===== src/rtl/data_memory_arbiter_if.sv =====
// Requester-side bus of the data memory arbiter: request/operands in, grant/done/error/read data out.
interface data_memory_arbiter_if #(
    parameter int unsigned DATA_WIDTH = 32
);
    logic                  req_i;
    logic                  we_i;
    logic [DATA_WIDTH-1:0] addr_i;
    logic [DATA_WIDTH-1:0] wdata_i;
    logic                  gnt_o;
    logic                  done_o;
    logic                  err_o;
    logic [DATA_WIDTH-1:0] rdata_o;

    modport master (
        output req_i, we_i, addr_i, wdata_i,
        input  gnt_o, done_o, err_o, rdata_o
    );

    modport slave (
        input  req_i, we_i, addr_i, wdata_i,
        output gnt_o, done_o, err_o, rdata_o
    );
endinterface


===== src/rtl/data_memory_arbiter.sv =====
// Two-port arbiter/sequencer (IDLE -> ACCESS -> RESP) in front of the single-ported data memory.
// Define DMEM_ARB_ROUND_ROBIN_EN for round-robin arbitration; otherwise port 0 has fixed priority.
module data_memory_arbiter #(
    parameter int unsigned           MEMORY_DEPTH = 64,
    parameter int unsigned           DATA_WIDTH   = 32,
    parameter logic [DATA_WIDTH-1:0] BASE_ADDRESS = 32'h10010000
) (
    input  logic                  clk,
    input  logic                  reset,
    data_memory_arbiter_if.slave  m0,
    data_memory_arbiter_if.slave  m1,
    output logic                  mem_we_o,
    output logic [DATA_WIDTH-1:0] mem_addr_o,
    output logic [DATA_WIDTH-1:0] mem_wdata_o,
    input  logic [DATA_WIDTH-1:0] mem_rdata_i
);

    typedef enum logic [1:0] {
        IDLE,
        ACCESS,
        RESP
    } state_e;

    state_e                state_q, state_d;
    logic                  owner_q, owner_d;
    logic                  we_q, we_d;
    logic [DATA_WIDTH-1:0] addr_q, addr_d;
    logic [DATA_WIDTH-1:0] wdata_q, wdata_d;
    logic                  fault_q, fault_d;
    logic [DATA_WIDTH-1:0] rdata0_q, rdata0_d;
    logic [DATA_WIDTH-1:0] rdata1_q, rdata1_d;

    logic                  winner;
    logic                  in_range;
    logic [DATA_WIDTH-1:0] offset;
    logic [DATA_WIDTH-1:0] rd_capture;

`ifdef DMEM_ARB_ROUND_ROBIN_EN
    logic rr_last_q, rr_last_d;

    // Contested request goes to the port not served last; a lone request always wins.
    always_comb begin
        winner = !m0.req_i;
        if (m0.req_i && m1.req_i) begin
            winner = !rr_last_q;
        end
    end
`else
    always_comb begin
        winner = !m0.req_i;
    end
`endif

    // Window check on the latched byte address; the subtraction never wraps because addr >= base is required.
    always_comb begin
        offset   = addr_q - BASE_ADDRESS;
        in_range = (addr_q >= BASE_ADDRESS) && (addr_q[1:0] == 2'b00)
                   && ((offset >> 2) < DATA_WIDTH'(MEMORY_DEPTH));
    end

    always_comb begin
        state_d     = state_q;
        owner_d     = owner_q;
        we_d        = we_q;
        addr_d      = addr_q;
        wdata_d     = wdata_q;
        fault_d     = fault_q;
        rdata0_d    = rdata0_q;
        rdata1_d    = rdata1_q;
`ifdef DMEM_ARB_ROUND_ROBIN_EN
        rr_last_d   = rr_last_q;
`endif
        rd_capture  = '0;
        mem_we_o    = 1'b0;
        mem_addr_o  = addr_q;
        mem_wdata_o = wdata_q;
        m0.gnt_o    = 1'b0;
        m0.done_o   = 1'b0;
        m0.err_o    = 1'b0;
        m0.rdata_o  = rdata0_q;
        m1.gnt_o    = 1'b0;
        m1.done_o   = 1'b0;
        m1.err_o    = 1'b0;
        m1.rdata_o  = rdata1_q;

        case (state_q)
            IDLE: begin
                if (m0.req_i || m1.req_i) begin
                    owner_d   = winner;
                    we_d      = winner ? m1.we_i    : m0.we_i;
                    addr_d    = winner ? m1.addr_i  : m0.addr_i;
                    wdata_d   = winner ? m1.wdata_i : m0.wdata_i;
`ifdef DMEM_ARB_ROUND_ROBIN_EN
                    rr_last_d = winner;
`endif
                    state_d   = ACCESS;
                end
            end
            ACCESS: begin
                mem_we_o   = we_q && in_range && !reset;
                m0.gnt_o   = !owner_q;
                m1.gnt_o   = owner_q;
                fault_d    = !in_range;
                rd_capture = (we_q || !in_range) ? '0 : mem_rdata_i;
                if (owner_q) begin
                    rdata1_d = rd_capture;
                end else begin
                    rdata0_d = rd_capture;
                end
                state_d    = RESP;
            end
            RESP: begin
                m0.done_o = !owner_q;
                m0.err_o  = !owner_q && fault_q;
                m1.done_o = owner_q;
                m1.err_o  = owner_q && fault_q;
                state_d   = IDLE;
            end
            default: begin
                state_d = IDLE;
            end
        endcase
    end

    always_ff @(posedge clk) begin
        if (reset) begin
            state_q   <= IDLE;
            owner_q   <= 1'b0;
            we_q      <= 1'b0;
            addr_q    <= '0;
            wdata_q   <= '0;
            fault_q   <= 1'b0;
            rdata0_q  <= '0;
            rdata1_q  <= '0;
`ifdef DMEM_ARB_ROUND_ROBIN_EN
            rr_last_q <= 1'b1;
`endif
        end else begin
            state_q   <= state_d;
            owner_q   <= owner_d;
            we_q      <= we_d;
            addr_q    <= addr_d;
            wdata_q   <= wdata_d;
            fault_q   <= fault_d;
            rdata0_q  <= rdata0_d;
            rdata1_q  <= rdata1_d;
`ifdef DMEM_ARB_ROUND_ROBIN_EN
            rr_last_q <= rr_last_d;
`endif
        end
    end

endmodule


===== src/flat_wrapper.sv =====
// flat-port wrapper written by rule: the top's interface ports become plain ports
module data_memory_arbiter_flat 
#(
    parameter int unsigned           MEMORY_DEPTH = 64,
    parameter int unsigned           DATA_WIDTH   = 32,
    parameter logic [DATA_WIDTH-1:0] BASE_ADDRESS = 32'h10010000
)
  (clk, reset, mem_we_o, mem_addr_o, mem_wdata_o, mem_rdata_i, m0_req_i, m0_we_i, m0_addr_i, m0_wdata_i, m0_gnt_o, m0_done_o, m0_err_o, m0_rdata_o, m1_req_i, m1_we_i, m1_addr_i, m1_wdata_i, m1_gnt_o, m1_done_o, m1_err_o, m1_rdata_o);
  data_memory_arbiter_if #(.DATA_WIDTH(DATA_WIDTH)) m0_i ();
  data_memory_arbiter_if #(.DATA_WIDTH(DATA_WIDTH)) m1_i ();
  input  logic clk;
  input  logic reset;
  output logic mem_we_o;
  output logic [DATA_WIDTH-1:0] mem_addr_o;
  output logic [DATA_WIDTH-1:0] mem_wdata_o;
  input  logic [DATA_WIDTH-1:0] mem_rdata_i;
  input wire logic [$bits(m0_i.req_i)-1:0] m0_req_i;
  input wire logic [$bits(m0_i.we_i)-1:0] m0_we_i;
  input wire logic [$bits(m0_i.addr_i)-1:0] m0_addr_i;
  input wire logic [$bits(m0_i.wdata_i)-1:0] m0_wdata_i;
  output wire logic [$bits(m0_i.gnt_o)-1:0] m0_gnt_o;
  output wire logic [$bits(m0_i.done_o)-1:0] m0_done_o;
  output wire logic [$bits(m0_i.err_o)-1:0] m0_err_o;
  output wire logic [$bits(m0_i.rdata_o)-1:0] m0_rdata_o;
  input wire logic [$bits(m1_i.req_i)-1:0] m1_req_i;
  input wire logic [$bits(m1_i.we_i)-1:0] m1_we_i;
  input wire logic [$bits(m1_i.addr_i)-1:0] m1_addr_i;
  input wire logic [$bits(m1_i.wdata_i)-1:0] m1_wdata_i;
  output wire logic [$bits(m1_i.gnt_o)-1:0] m1_gnt_o;
  output wire logic [$bits(m1_i.done_o)-1:0] m1_done_o;
  output wire logic [$bits(m1_i.err_o)-1:0] m1_err_o;
  output wire logic [$bits(m1_i.rdata_o)-1:0] m1_rdata_o;
  assign m0_i.req_i = m0_req_i;
  assign m0_i.we_i = m0_we_i;
  assign m0_i.addr_i = m0_addr_i;
  assign m0_i.wdata_i = m0_wdata_i;
  assign m0_gnt_o = m0_i.gnt_o;
  assign m0_done_o = m0_i.done_o;
  assign m0_err_o = m0_i.err_o;
  assign m0_rdata_o = m0_i.rdata_o;
  assign m1_i.req_i = m1_req_i;
  assign m1_i.we_i = m1_we_i;
  assign m1_i.addr_i = m1_addr_i;
  assign m1_i.wdata_i = m1_wdata_i;
  assign m1_gnt_o = m1_i.gnt_o;
  assign m1_done_o = m1_i.done_o;
  assign m1_err_o = m1_i.err_o;
  assign m1_rdata_o = m1_i.rdata_o;
  data_memory_arbiter #(.MEMORY_DEPTH(MEMORY_DEPTH), .DATA_WIDTH(DATA_WIDTH), .BASE_ADDRESS(BASE_ADDRESS)) u_core (.clk(clk), .reset(reset), .m0(m0_i), .m1(m1_i), .mem_we_o(mem_we_o), .mem_addr_o(mem_addr_o), .mem_wdata_o(mem_wdata_o), .mem_rdata_i(mem_rdata_i));
endmodule

===== config.mk =====
export PLATFORM = asap7
export DESIGN_NAME = data_memory_arbiter_flat
export DESIGN_NICKNAME = d
export VERILOG_FILES = /design/src/rtl/data_memory_arbiter_if.sv /design/src/rtl/data_memory_arbiter.sv /design/src/flat_wrapper.sv
export SDC_FILE = /design/constraint.sdc
export NUM_CORES = 1
export LEC_CHECK = 0
export BUFFER_PORTS_ARGS = -buffer_cell BUFx4_ASAP7_75t_R
export CORE_ASPECT_RATIO = 1.4
export CORE_MARGIN = 0.75
export CORE_UTILIZATION = 50
export CORNER = TC
export DETAILED_ROUTE_END_ITERATION = 10
export MAX_ROUTING_LAYER = M5
export PLACE_DENSITY = 0.82
export RECOVER_POWER = 100
export SLEW_MARGIN = 20
export SYNTH_ARGS = -nofsm -noshare
export SYNTH_HDL_FRONTEND = slang
export SYNTH_SLANG_ARGS = --single-unit

===== constraint.sdc =====
# times in ps, capacitances in fF
create_clock -name clk -period 290 [get_ports clk]
set_input_delay 58 -clock clk [delete_from_list [all_inputs] [get_ports clk]]
set_output_delay 58 -clock clk [all_outputs]
set_load 1 [all_outputs]

==> results of run 1 <==
## kinds of logic after synthesis
| kind of cell | count (synthesis) |
|---|---|
| simple gates | 281 |
| buf+inv | 198 |
| flops | 133 |
| compound gates | 203 |
## synthesized netlist by cell type
master / count
INVx1: 137
DFFHQNx1: 133
AO21x1: 90
AND3x1: 70
AND2x2: 69
NAND2x1: 68
OA211x2: 67
NOR2x1: 65
BUFx2: 52
AO21x2: 40
AND4x1: 6
BUFx6f: 5
BUFx3: 4
AO31x2: 2
AOI21x1: 2
AND5x1: 1
AND5x2: 1
OA21x2: 1
OAI21x1: 1
OR2x2: 1
## through the flow
| step | std cells | power (mW) | hold slack [ps] | setup TNS, ps | cell area (um2) |
|---|---|---|---|---|---|
| finish | 1266 | 1.50 | 8.68 | -1213 | 136 |
| global route | 1266 | 1.54 | 4.19 | -1665 | 136 |
| CTS | 1262 | 1.51 | 6.26 | -99.0 | 136 |
| detailed placement | 1212 | 0.965 | 66.1 | 0 | 129 |
| global placement | 1212 | 0.963 | 66.5 | 0 | 129 |
| floorplan | 815 | 0.816 | 64.1 | 0 | 95.2 |
## final timing paths
path                       endpoint  slack [ps]                  start
max                        mem_we_o         -72  u_core.mem_addr_o[10]
max reg2reg  u_core.mem_wdata_o[31]         -27      u_core.state_q[1]
min reg2reg          u_core.fault_q          69         u_core.fault_q
min                  u_core.fault_q           9                  reset
## critical path, cell delays in order, from the launching register on
cell,delay (ps)
DFFHQNx1,56
AND4x1,33
AND5x1,43
AND5x2,40
AND3x1,28
BUFx4f,19
## sequential cells by signal, summed over array words and instances (netlist names)
signal              cells
u_core.fault_q          1
u_core.m0.rdata_o      32
u_core.m1.rdata_o      32
u_core.mem_addr_o      32
u_core.mem_wdata_o     32
u_core.owner_q          1
u_core.state_q          2
u_core.we_q             1
## cell type report
cell class / instances / area, um2
fillers: 1052 / 52.1
clock buffers: 21 / 4.20
flip-flops and latches: 133 / 38.8
clock inverters: 10 / 0.846
multi-input cells: 484 / 46.1
inverters: 137 / 6.08
well taps: 120 / 3.50
repair buffers: 361 / 36.5
## routing by layer
metal  vias to the layer above  wire [um]
M7                           -          0
M6                           0          0
M5                           0        161
M4                         174        246
M3                         514       1170
M2                        3906        776
M1                        3255          -
## power by group
part           internal, mW  leakage [nW]  total, mW  switching, mW
sequential            0.590          29.6      0.612         0.0220
clock                 0.315          7.23      0.544          0.229
combinational         0.206           104      0.347          0.141
## repair_timing
action | 4_1_cts | 5_1_grt
pin swaps | 7 | 3
setup endpoints to repair | 7 | 7
setup buffers | 18 | 6
gates cloned | 1 | 0
gates resized for setup | 17 | 9
hold buffers | 0 | 0
==> key figures, run 1 <==
Outcome
  • Outcome: finished with violations
  • Failing checks: negative setup slack

Detailed routing
  • Drt total wl: 2350 um
  • Pre-antenna DRT Iters: 4
  • DR vias/cell: 6.20
  • Antenna Violating Nets Remaining: 0
  • Vias after detailed routing: 7849
  • WL per Instance: 1.86 um
  • DRC Markers: 0
  • Drt first-iter violations: 169

Worst setup path
  • Critical path required time: 232 ps
  • Crit path DAT: 304 ps
  • CP Launch Type: register
  • Worst Setup End Kind: output port
  • Worst reg-to-reg path cell count: 7
  • Setup CP Type: reg -> out
  • CP max FO: 2

Job
  • MaxCap Viol Count: 0

Global routing
  • M3 Use GR: 25.4%
  • Gr busiest metal: M3
  • Vias in the first global route: 7843
  • Total track usage: 15.8%
  • Pin count of the biggest net entering global routing: 75
  • GRT M4 Usage: 5.79%
  • M2 usage: 22.0%
  • Grt ovf: 0
  • First-pass GRT wire length: 3630 um

Synth
  • Synthesized Nets: 981
  • Largest family of logic cells by synthesized area: simple AND/OR/NAND/NOR gates
  • Post-synth cell types: 20
  • Synth top area cells: DFFHQNx1 41%, AO21x1 8.3%, OA211x2 8.2%
  • Simple-Gate Fraction of Synth Area: 26.1%
  • Leading area contributor after synthesis: DFFHQNx1
  • Sequential share of the synthesized area: 40.7%
  • Ys Warns: 1
  • Adder-cell area share of the yosys netlist: 0%
  • Synth Register Bits: 133
  • Syn avg cell area: 0.117 um2
  • Top-area cell type share of the netlist area: 40.7%
  • Mapped Area: 95.2 um2
  • Cell count after synthesis: 815
  • XOR/XNOR share of the synthesized area: 0%
  • Post-synthesis compound-gate area fraction: 21.7%

Cells and area
  • Nets: 1300
  • Area growth, synth to finish: 42.8%
  • Commonest non-fill, non-tap cell in the layout: BUFx4
  • Most frequent cells in the layout: 295 x BUFx4, 133 x INVx1, 133 x DFFHQNx1
  • Antenna Cells: 0
  • Util after Layout: 72.3%
  • Share of cells above drive strength 1: 50.7%

Clocking
  • CTS tree: built
  • CTS H-tree lvls: 4
  • Clk sink count: 133
  • Root Buffer: BUFx4
  • Clock Latency Late Sink: 83 ps
  • CTS Buffer Depth: 2
  • Clock buffer count from CTS: 17
  • Worst-path clk slew: 15 ps

Placement
  • Global placer's final weighted congestion: 0.639
  • Port Buf Inserts: 300
  • Final HPWL DP: 1750 um
  • Worst slack, placed: 3.86 ps

Min path
  • Worst Hold Depth: 3
  • Worst min path class: in -> reg

Floorplanning
  • Rows: 60
  • IO Count: 301
  • Die width: 13.2 um
  • Die Y: 17.8 um
  • Core region area: 188 um2
  • Die area: 235 um2
  • Initial Util: 50.6%

STA
  • RSZ-0062 raised after global routing: true
  • Worst Tran Pin Value: 143 ps
  • Slew Viols, Final: 0
  • Final period util: 125%
  • Max_slew headroom: 55.4%
  • F_max: 2770 MHz
  • Crit path time final: 362 ps
  • Clock skew: 4.95 ps
  • Endpoints failing hold: 0
  • PnR worst setup slack: -71.6 ps
  • Final Setup Violations: 90

Power
  • Cell area power density: 11000 mW/mm2
  • Leakage power: 141 nW
  • VDD IR max: 3.64 mV
Note: power is estimated with default switching activity, not from simulation.
==> run 2: changes to the inputs <==
--- a/config.mk
+++ b/config.mk
@@ -8,11 +8,11 @@
 export BUFFER_PORTS_ARGS = -buffer_cell BUFx4_ASAP7_75t_R
 export CORE_ASPECT_RATIO = 1.4
 export CORE_MARGIN = 0.75
-export CORE_UTILIZATION = 50
+export CORE_UTILIZATION = 45
 export CORNER = TC
 export DETAILED_ROUTE_END_ITERATION = 10
 export MAX_ROUTING_LAYER = M5
-export PLACE_DENSITY = 0.82
+export PLACE_DENSITY = 0.75
 export RECOVER_POWER = 100
 export SLEW_MARGIN = 20
 export SYNTH_ARGS = -nofsm -noshare
==> run 2 against run 1 <==
- the run still ends with negative setup slack unresolved
- sequential power about the same
- largest power group unchanged
- largest cell class unchanged
- first-iteration DRC count decreased by 26%
- via count fell by 0.46%
- die area increased by 10%
==> key figures, run 2 (synthesized netlist as in run 1, its figures left out) <==
Outcome
  • Outcome: finished with violations
  • Failing checks: negative setup slack

Global routing
  • Grt ovf: 0 (unchanged)
  • Pin count of the biggest net entering global routing: 66 (-12%)
  • Vias in the first global route: 7772 (-0.91%)
  • Total track usage: 14.7% (-1.0 points)
  • First-pass GRT wire length: 3730 um (+2.7%)

STA
  • Endpoints failing hold: 0 (unchanged)
  • Max_slew headroom: 66.1% (+11 points)
  • Final hold slack: 9.14 ps (+0.466 ps)
  • Worst Tran Pin Value: 108 ps (-34.2 ps)
  • Final period util: 125% (-0.17 points)
  • Slew Viols, Final: 0 (unchanged)
  • PnR worst setup slack: -71.1 ps (+0.504 ps)
  • Final TNS setup: -80.9 ps (+1132 ps)
  • Crit path time final: 361 ps (-0.504 ps)
  • F_max: 2770 MHz (+0.14%)
  • Final Setup Violations: 5 (-94%)
  • RSZ-0062 raised after global routing: true
  • Clock skew: 5.34 ps (+0.380 ps)

Min path
  • Hold EP: u_core.fault_q
  • Worst Hold Depth: 3 (unchanged)
  • HP Start: reset
  • Worst min path class: in -> reg

Clocking
  • Worst-path clk slew: 14 ps (about the same)
  • Clock Latency Late Sink: 83 ps (about the same)
  • Root Buffer: BUFx4
  • CTS H-tree lvls: 4 (unchanged)
  • Cts hold-fix bufs: 0 (unchanged)
  • CTS Buffer Depth: 2 (unchanged)
  • CTS tree: built
  • Clk sink count: 133 (unchanged)
  • Clock buffer count from CTS: 17 (unchanged)

Placement
  • Placed cell areas: 129 um2 (+0.14%)
  • Worst slack, placed: 5.39 ps (+1.54 ps)
  • Placed cells: 1220 (+0.66%)
  • Port Buf Inserts: 300 (unchanged)
  • Final HPWL DP: 1800 um (+2.8%)
  • Global placer's final weighted congestion: 0.611 (-4.4%)

Floorplanning
  • Die Y: 18.7 um (+5.0%)
  • Die width: 13.8 um (+4.8%)
  • Rows: 63 (+5.0%)
  • Core region area: 209 um2 (+11%)
  • Die area: 258 um2 (+10%)
  • Initial Util: 45.7% (-5.0 points)
  • IO Count: 301 (unchanged)

Worst setup path
  • Worst reg-to-reg path cell count: 7 (unchanged)
  • Critical path required time: 232 ps (about the same)
  • FF-to-FF End: u_core.mem_wdata_o[21]
  • R2r setup slk: 5 ps (+32 ps)
  • Worst Setup End Kind: output port
  • Crit path DAT: 303 ps (about the same)
  • Worst-path cell chain: AND4x1 > OA211x2 > AND5x2 > AND3x1 > BUFx4f
  • Setup CP Type: reg -> out
  • CP max-delay cell: DFFHQNx1
  • R2r startpoint: u_core.state_q[1]
  • CP Launch Type: register
  • CP max FO: 3 (+1)
  • Max incr delay on CP: 60 ps (+3 ps)

Detailed routing
  • Drt total wl: 2380 um (+1.3%)
  • M4 wire len: 218 um (-11%)
  • DRC Markers: 0 (unchanged)
  • Drt first-iter violations: 125 (-26%)
  • WL per Instance: 1.87 um (+0.80%)
  • Routed length on M3: 1150 um (-1.0%)
  • Pre-antenna DRT Iters: 3 (-1)
  • Vias after detailed routing: 7813 (-0.46%)
  • M2 WL: 844 um (+8.8%)
  • Antenna Violating Nets Remaining: 0 (unchanged)
  • DR vias/cell: 6.14 (-0.93%)

Power
  • Part of the power in registers: 39.5% (-1.2 points)
  • Leakage power: 143 nW (+1.9%)
  • Clock power share: 38.2% (+2.0 points)
  • Pint: 1.15 mW (+4.0%)
  • Total power draw: 1.55 mW (+3.1%)
  • Sw Ratio: 25.4% (-0.68 points)
  • Cell area power density: 11300 mW/mm2 (+2.2%)
  • VDD IR max: 4.86 mV (+34%)
  • Sw power: 0.394 mW (+0.37%)
  • Comb pwr share: 22.2% (-0.9 points)

Job
  • MaxCap Viol Count: 0 (unchanged)

Cells and area
  • FF+latch area: 38.8 um2 (about the same)
  • Share of cells above drive strength 1: 50.8% (+0.087 points)
  • Finished Layout Cells: 1272 (+0.47%)
  • Util after Layout: 65.8% (-6.6 points)
  • Nets: 1300 (unchanged)
  • Most frequent cells in the layout: 295 x BUFx4, 133 x INVx1, 132 x DFFHQNx1
  • Commonest non-fill, non-tap cell in the layout: BUFx4
  • Filler cells: 1114 (+5.9%)
  • Post-route cell area: 137 um2 (+0.80%)
  • Area growth, synth to finish: 44.0%
  • Antenna Cells: 0 (unchanged)
  • Area of the multi-input gates: 46.1 um2 (unchanged)
-- run 2: cell count changes in the layout (fill, tap and decap cells not counted), moves of 2 or more --
cell / change
BUFx6f: +3
INVx3: -4
BUFx2: -2
INVx2: +2
BUFx10: +2
-- run 2: cell type report --
cell class              count  area share [%]
inverters                 137            4.41
clock buffers              23            3.53
well taps                 126            2.68
flip-flops and latches    133            28.3
repair buffers            361            26.9
clock inverters             8           0.510
multi-input cells         484            33.6
-- run 2: metal layers --
metal | GRT usage, % | up-vias | share of wire (%)
M7 | - | - | 0
M6 | - | 0 | 0
M5 | 4.79 | 0 | 6.8
M4 | 5.39 | 176 | 9.2
M3 | 22.9 | 474 | 48
M2 | 22.3 | 3908 | 35
M1 | - | 3255 | -
-- run 2: worst max-delay path by stage --
stage                     cells past startpoint  endpoint                   from  slack (ps)
after floorplan                               5  mem_we_o  u_core.mem_addr_o[17]           7
after global placement                        5  mem_we_o  u_core.mem_addr_o[16]           8
after detailed placement                      5  mem_we_o  u_core.mem_addr_o[16]           5
after CTS                                     5  mem_we_o  u_core.mem_addr_o[11]         -75
after global routing                          5  mem_we_o  u_core.mem_addr_o[11]         -83
final                                         5  mem_we_o  u_core.mem_addr_o[21]         -71
-- run 2: what timing repair did --
action / 4_1_cts / 5_1_grt
setup endpoints to repair: 7 / 40
gates resized for setup: 19 / 10
pin swaps: 6 / 3
setup buffers: 17 / 5
gates cloned: 0 / 1
-- run 2: power groups by stage --
| stage | clock network, mW | registers [mW] | logic [mW] |
|---|---|---|---|
| detailed placement | 0 | 0.630 | 0.335 |
| global placement | 0 | 0.629 | 0.334 |
| floorplan | 0 | 0.630 | 0.186 |
| finish | 0.592 | 0.612 | 0.344 |
| global route | 0.616 | 0.614 | 0.361 |
| CTS | 0.596 | 0.613 | 0.348 |
-- run 2: worst max-delay path, delay by kind of cell, from the launching register on --
| family | cells | cell delay [ps] |
|---|---|---|
| AND/OR/NAND/NOR | 3 | 110 |
| flip-flops | 1 | 60 |
| AO/OA/AOI/OAI | 1 | 30 |
| buffers and inverters | 1 | 19 |
==> run 3: changes to the inputs <==
==> constraint.sdc (replaced) <==
# times in ps, capacitances in fF
create_clock -name clk -period 470 [get_ports clk]
set_input_delay 94 -clock clk [delete_from_list [all_inputs] [get_ports clk]]
set_output_delay 94 -clock clk [all_outputs]
set_load 1 [all_outputs]
==> run 3 against run 2 <==
- the run ends with max-slew violations unresolved
- die area stayed put
- worst hold slack better by 34 ps
- routed wire length down 2.8%
- via count is 2.9% lower
- final cell count decreased by 4.0%
- core utilization decreased by 2.6 points
- first-iteration DRC count is 18% higher
- flip-flop and latch count is the same
- total power fell by 40%
- cell area decreased by 3.9%
- combinational power is 44% lower
- critical path type is now reg -> reg
- largest power group unchanged
==> key figures, run 3 (synthesized netlist as in run 1, its figures left out) <==
Detailed routing
  • Vias after detailed routing: 7584 (-2.9%)
  • DRC Markers: 0 (unchanged)
  • Pre-antenna DRT Iters: 2 (-1)
  • Antenna Violating Nets Remaining: 0 (unchanged)
  • Drt total wl: 2320 um (-2.8%)
  • Drt first-iter violations: 147 (+18%)
  • WL per Instance: 1.90 um (+1.3%)
  • DR vias/cell: 6.21 (+1.1%)

Worst setup path
  • CP max FO: 98 (+95)
  • Worst Setup End Kind: register
  • Setup CP Type: reg -> reg
  • Max incr delay on CP: 175 ps (+115 ps)
  • Bufs and invs on worst path: 1 (unchanged)
  • CP Launch Type: register
  • FF-to-FF End: u_core.mem_addr_o[24]
  • CP max-delay cell: BUFx2
  • Worst-path cell chain: AND2x2 > OAI21x1 > BUFx2 > OA211x2
  • Worst reg-to-reg path cell count: 4 (-3)
  • Critical path required time: 538 ps (+306 ps)
  • Crit path DAT: 495 ps (+192 ps)
  • R2r setup slk: 42 ps (+38 ps)
  • R2r startpoint: u_core.state_q[1]
  • Worst Setup SP: u_core.state_q[1]
  • Worst path top cell family by delay: buffers and inverters

Power
  • Pint: 0.674 mW (-42%)
  • Sw power: 0.253 mW (-36%)
  • Cell area power density: 7040 mW/mm2 (-38%)
  • Clock power share: 38.1% (about the same)
  • Leakage power: 132 nW (-7.9%)
  • Comb pwr share: 20.9% (-1.3 points)
  • Sw Ratio: 27.3% (+1.9 points)
  • VDD IR max: 2.76 mV (-43%)
  • Part of the power in registers: 41.0% (+1.5 points)

STA
  • Crit path time final: 428 ps
  • Max_slew headroom: -28.3% (-94 points)
  • Final Setup Violations: 0 (-5)
  • Final period util: 91.0%
  • Worst Tran Pin Value: 410 ps (+302 ps)
  • RSZ-0062 raised after global routing: false
  • Final TNS setup: 0 ps (+80.9 ps)
  • Clock skew: 5.60 ps (+0.267 ps)
  • PnR worst setup slack: 42.5 ps (+114 ps)
  • F_max: 2340 MHz
  • Endpoints failing hold: 0 (unchanged)
  • Final hold slack: 42.9 ps (+33.7 ps)
  • Slew Viols, Final: 99 (+99)

Global routing
  • First-pass GRT wire length: 3590 um (-3.8%)
  • Total track usage: 14.2% (-0.56 points)
  • Pin count of the biggest net entering global routing: 99 (+50%)
  • Grt ovf: 0 (unchanged)
  • Vias in the first global route: 7447 (-4.2%)

Floorplanning
  • Die width: 13.8 um (unchanged)
  • IO Count: 301 (unchanged)
  • Initial Util: 45.7% (unchanged)
  • Rows: 63 (unchanged)
  • Die area: 258 um2 (unchanged)
  • Die Y: 18.7 um (unchanged)
  • Core region area: 209 um2 (unchanged)

Job
  • MaxCap Viol Count: 0 (unchanged)

Cells and area
  • Post-route cell area: 132 um2 (-3.9%)
  • Most frequent cells in the layout: 301 x BUFx4, 136 x INVx1, 133 x DFFHQNx1
  • Antenna Cells: 0 (unchanged)
  • Commonest non-fill, non-tap cell in the layout: BUFx4
  • Share of cells above drive strength 1: 47.7% (-3.1 points)
  • Area growth, synth to finish: 38.3%
  • Util after Layout: 63.2% (-2.6 points)
  • Nets: 1248 (-4.0%)
  • Filler cells: 1143 (+2.6%)

Clocking
  • Clock buffer count from CTS: 17 (unchanged)
  • CTS tree: built
  • Post-CTS Setup Inserts: 0 (-17)
  • CTS Buffer Depth: 2 (unchanged)
  • Post-CTS sizing: 0 (-19)
  • Cts hold-fix bufs: 0 (unchanged)
  • Clock Latency Late Sink: 84 ps (about the same)
  • Worst-path clk slew: 16 ps (about the same)
  • Clk sink count: 133 (unchanged)
  • CTS H-tree lvls: 4 (unchanged)
  • Root Buffer: BUFx4

Min path
  • Worst min path class: in -> reg
  • Hold EP: u_core.fault_q
  • HP Start: reset
  • Worst Hold Depth: 3 (unchanged)

Placement
  • Port Buf Inserts: 300 (unchanged)
  • Global placer's final weighted congestion: 0.598 (-2.0%)
  • Placed cell areas: 126 um2 (-2.6%)
  • Final HPWL DP: 1740 um (-3.1%)
  • Worst slack, placed: 143 ps (+138 ps)

Outcome
  • Failing checks: max-slew violations
  • Outcome: finished with violations
[run 3: cell types whose count changed in the layout (fill, tap and decap cells not counted), moves of 4 or more]
cell          delta
BUFx4            +6
BUFx3           -30
CKINVDCx5p33     +5
AND3x1           +4
AND3x4           -4
BUFx4f           -5
BUFx2           -12
BUFx6f          -10
[run 3: area by class of cell]
cell class              count  area (um2)  share of cell area, %
clock inverters            13        2.35                   1.78
repair buffers            309        31.4                   23.9
clock buffers              19        4.01                   3.04
inverters                 137        6.01                   4.56
well taps                 126        3.67                   2.79
multi-input cells         484        45.4                   34.5
flip-flops and latches    133        38.8                   29.5
[run 3: worst max-delay path by stage]
| stage | cells past startpoint | endpoint |
|---|---|---|
| floorplan | 5 | mem_we_o |
| global placement | 6 | u_core.m0.rdata_o[24] |
| detailed placement | 6 | u_core.m0.rdata_o[28] |
| CTS | 5 | mem_we_o |
| global route | 4 | m1_gnt_o |
| finish | 4 | u_core.mem_addr_o[24] |
[run 3: power by group through the flow]
stage	logic [mW]	clock network (mW)	registers, mW
after floorplan	0.115	0	0.389
after global placement	0.191	0	0.391
after detailed placement	0.192	0	0.391
after CTS	0.192	0.356	0.380
after global routing	0.203	0.367	0.381
final	0.194	0.353	0.380
[run 3: worst register-to-register path, stage delays in order, from the launching register on]
cell and delay [ps]:
DFFHQNx1 79, AND2x2 41, OAI21x1 10, BUFx2 175
OA211x2 106
[run 3: per-layer routing]
| layer | part of all wire (%) | track usage [%] | vias to the layer above | wire (um) |
|---|---|---|---|---|
| M1 | - | - | 3152 | - |
| M2 | 36 | 21.7 | 3799 | 836 |
| M3 | 46 | 21.1 | 463 | 1070 |
| M4 | 9.4 | 5.22 | 170 | 218 |
| M5 | 8.0 | 5.48 | 0 | 185 |
| M6 | 0 | - | 0 | 0 |
| M7 | 0 | - | - | 0 |
[run 3: through the flow]
stage	total power, mW	std cells
global placement	0.582	1189
finish	0.927	1221
detailed placement	0.583	1189
CTS	0.929	1221
global route	0.951	1221
floorplan	0.503	815
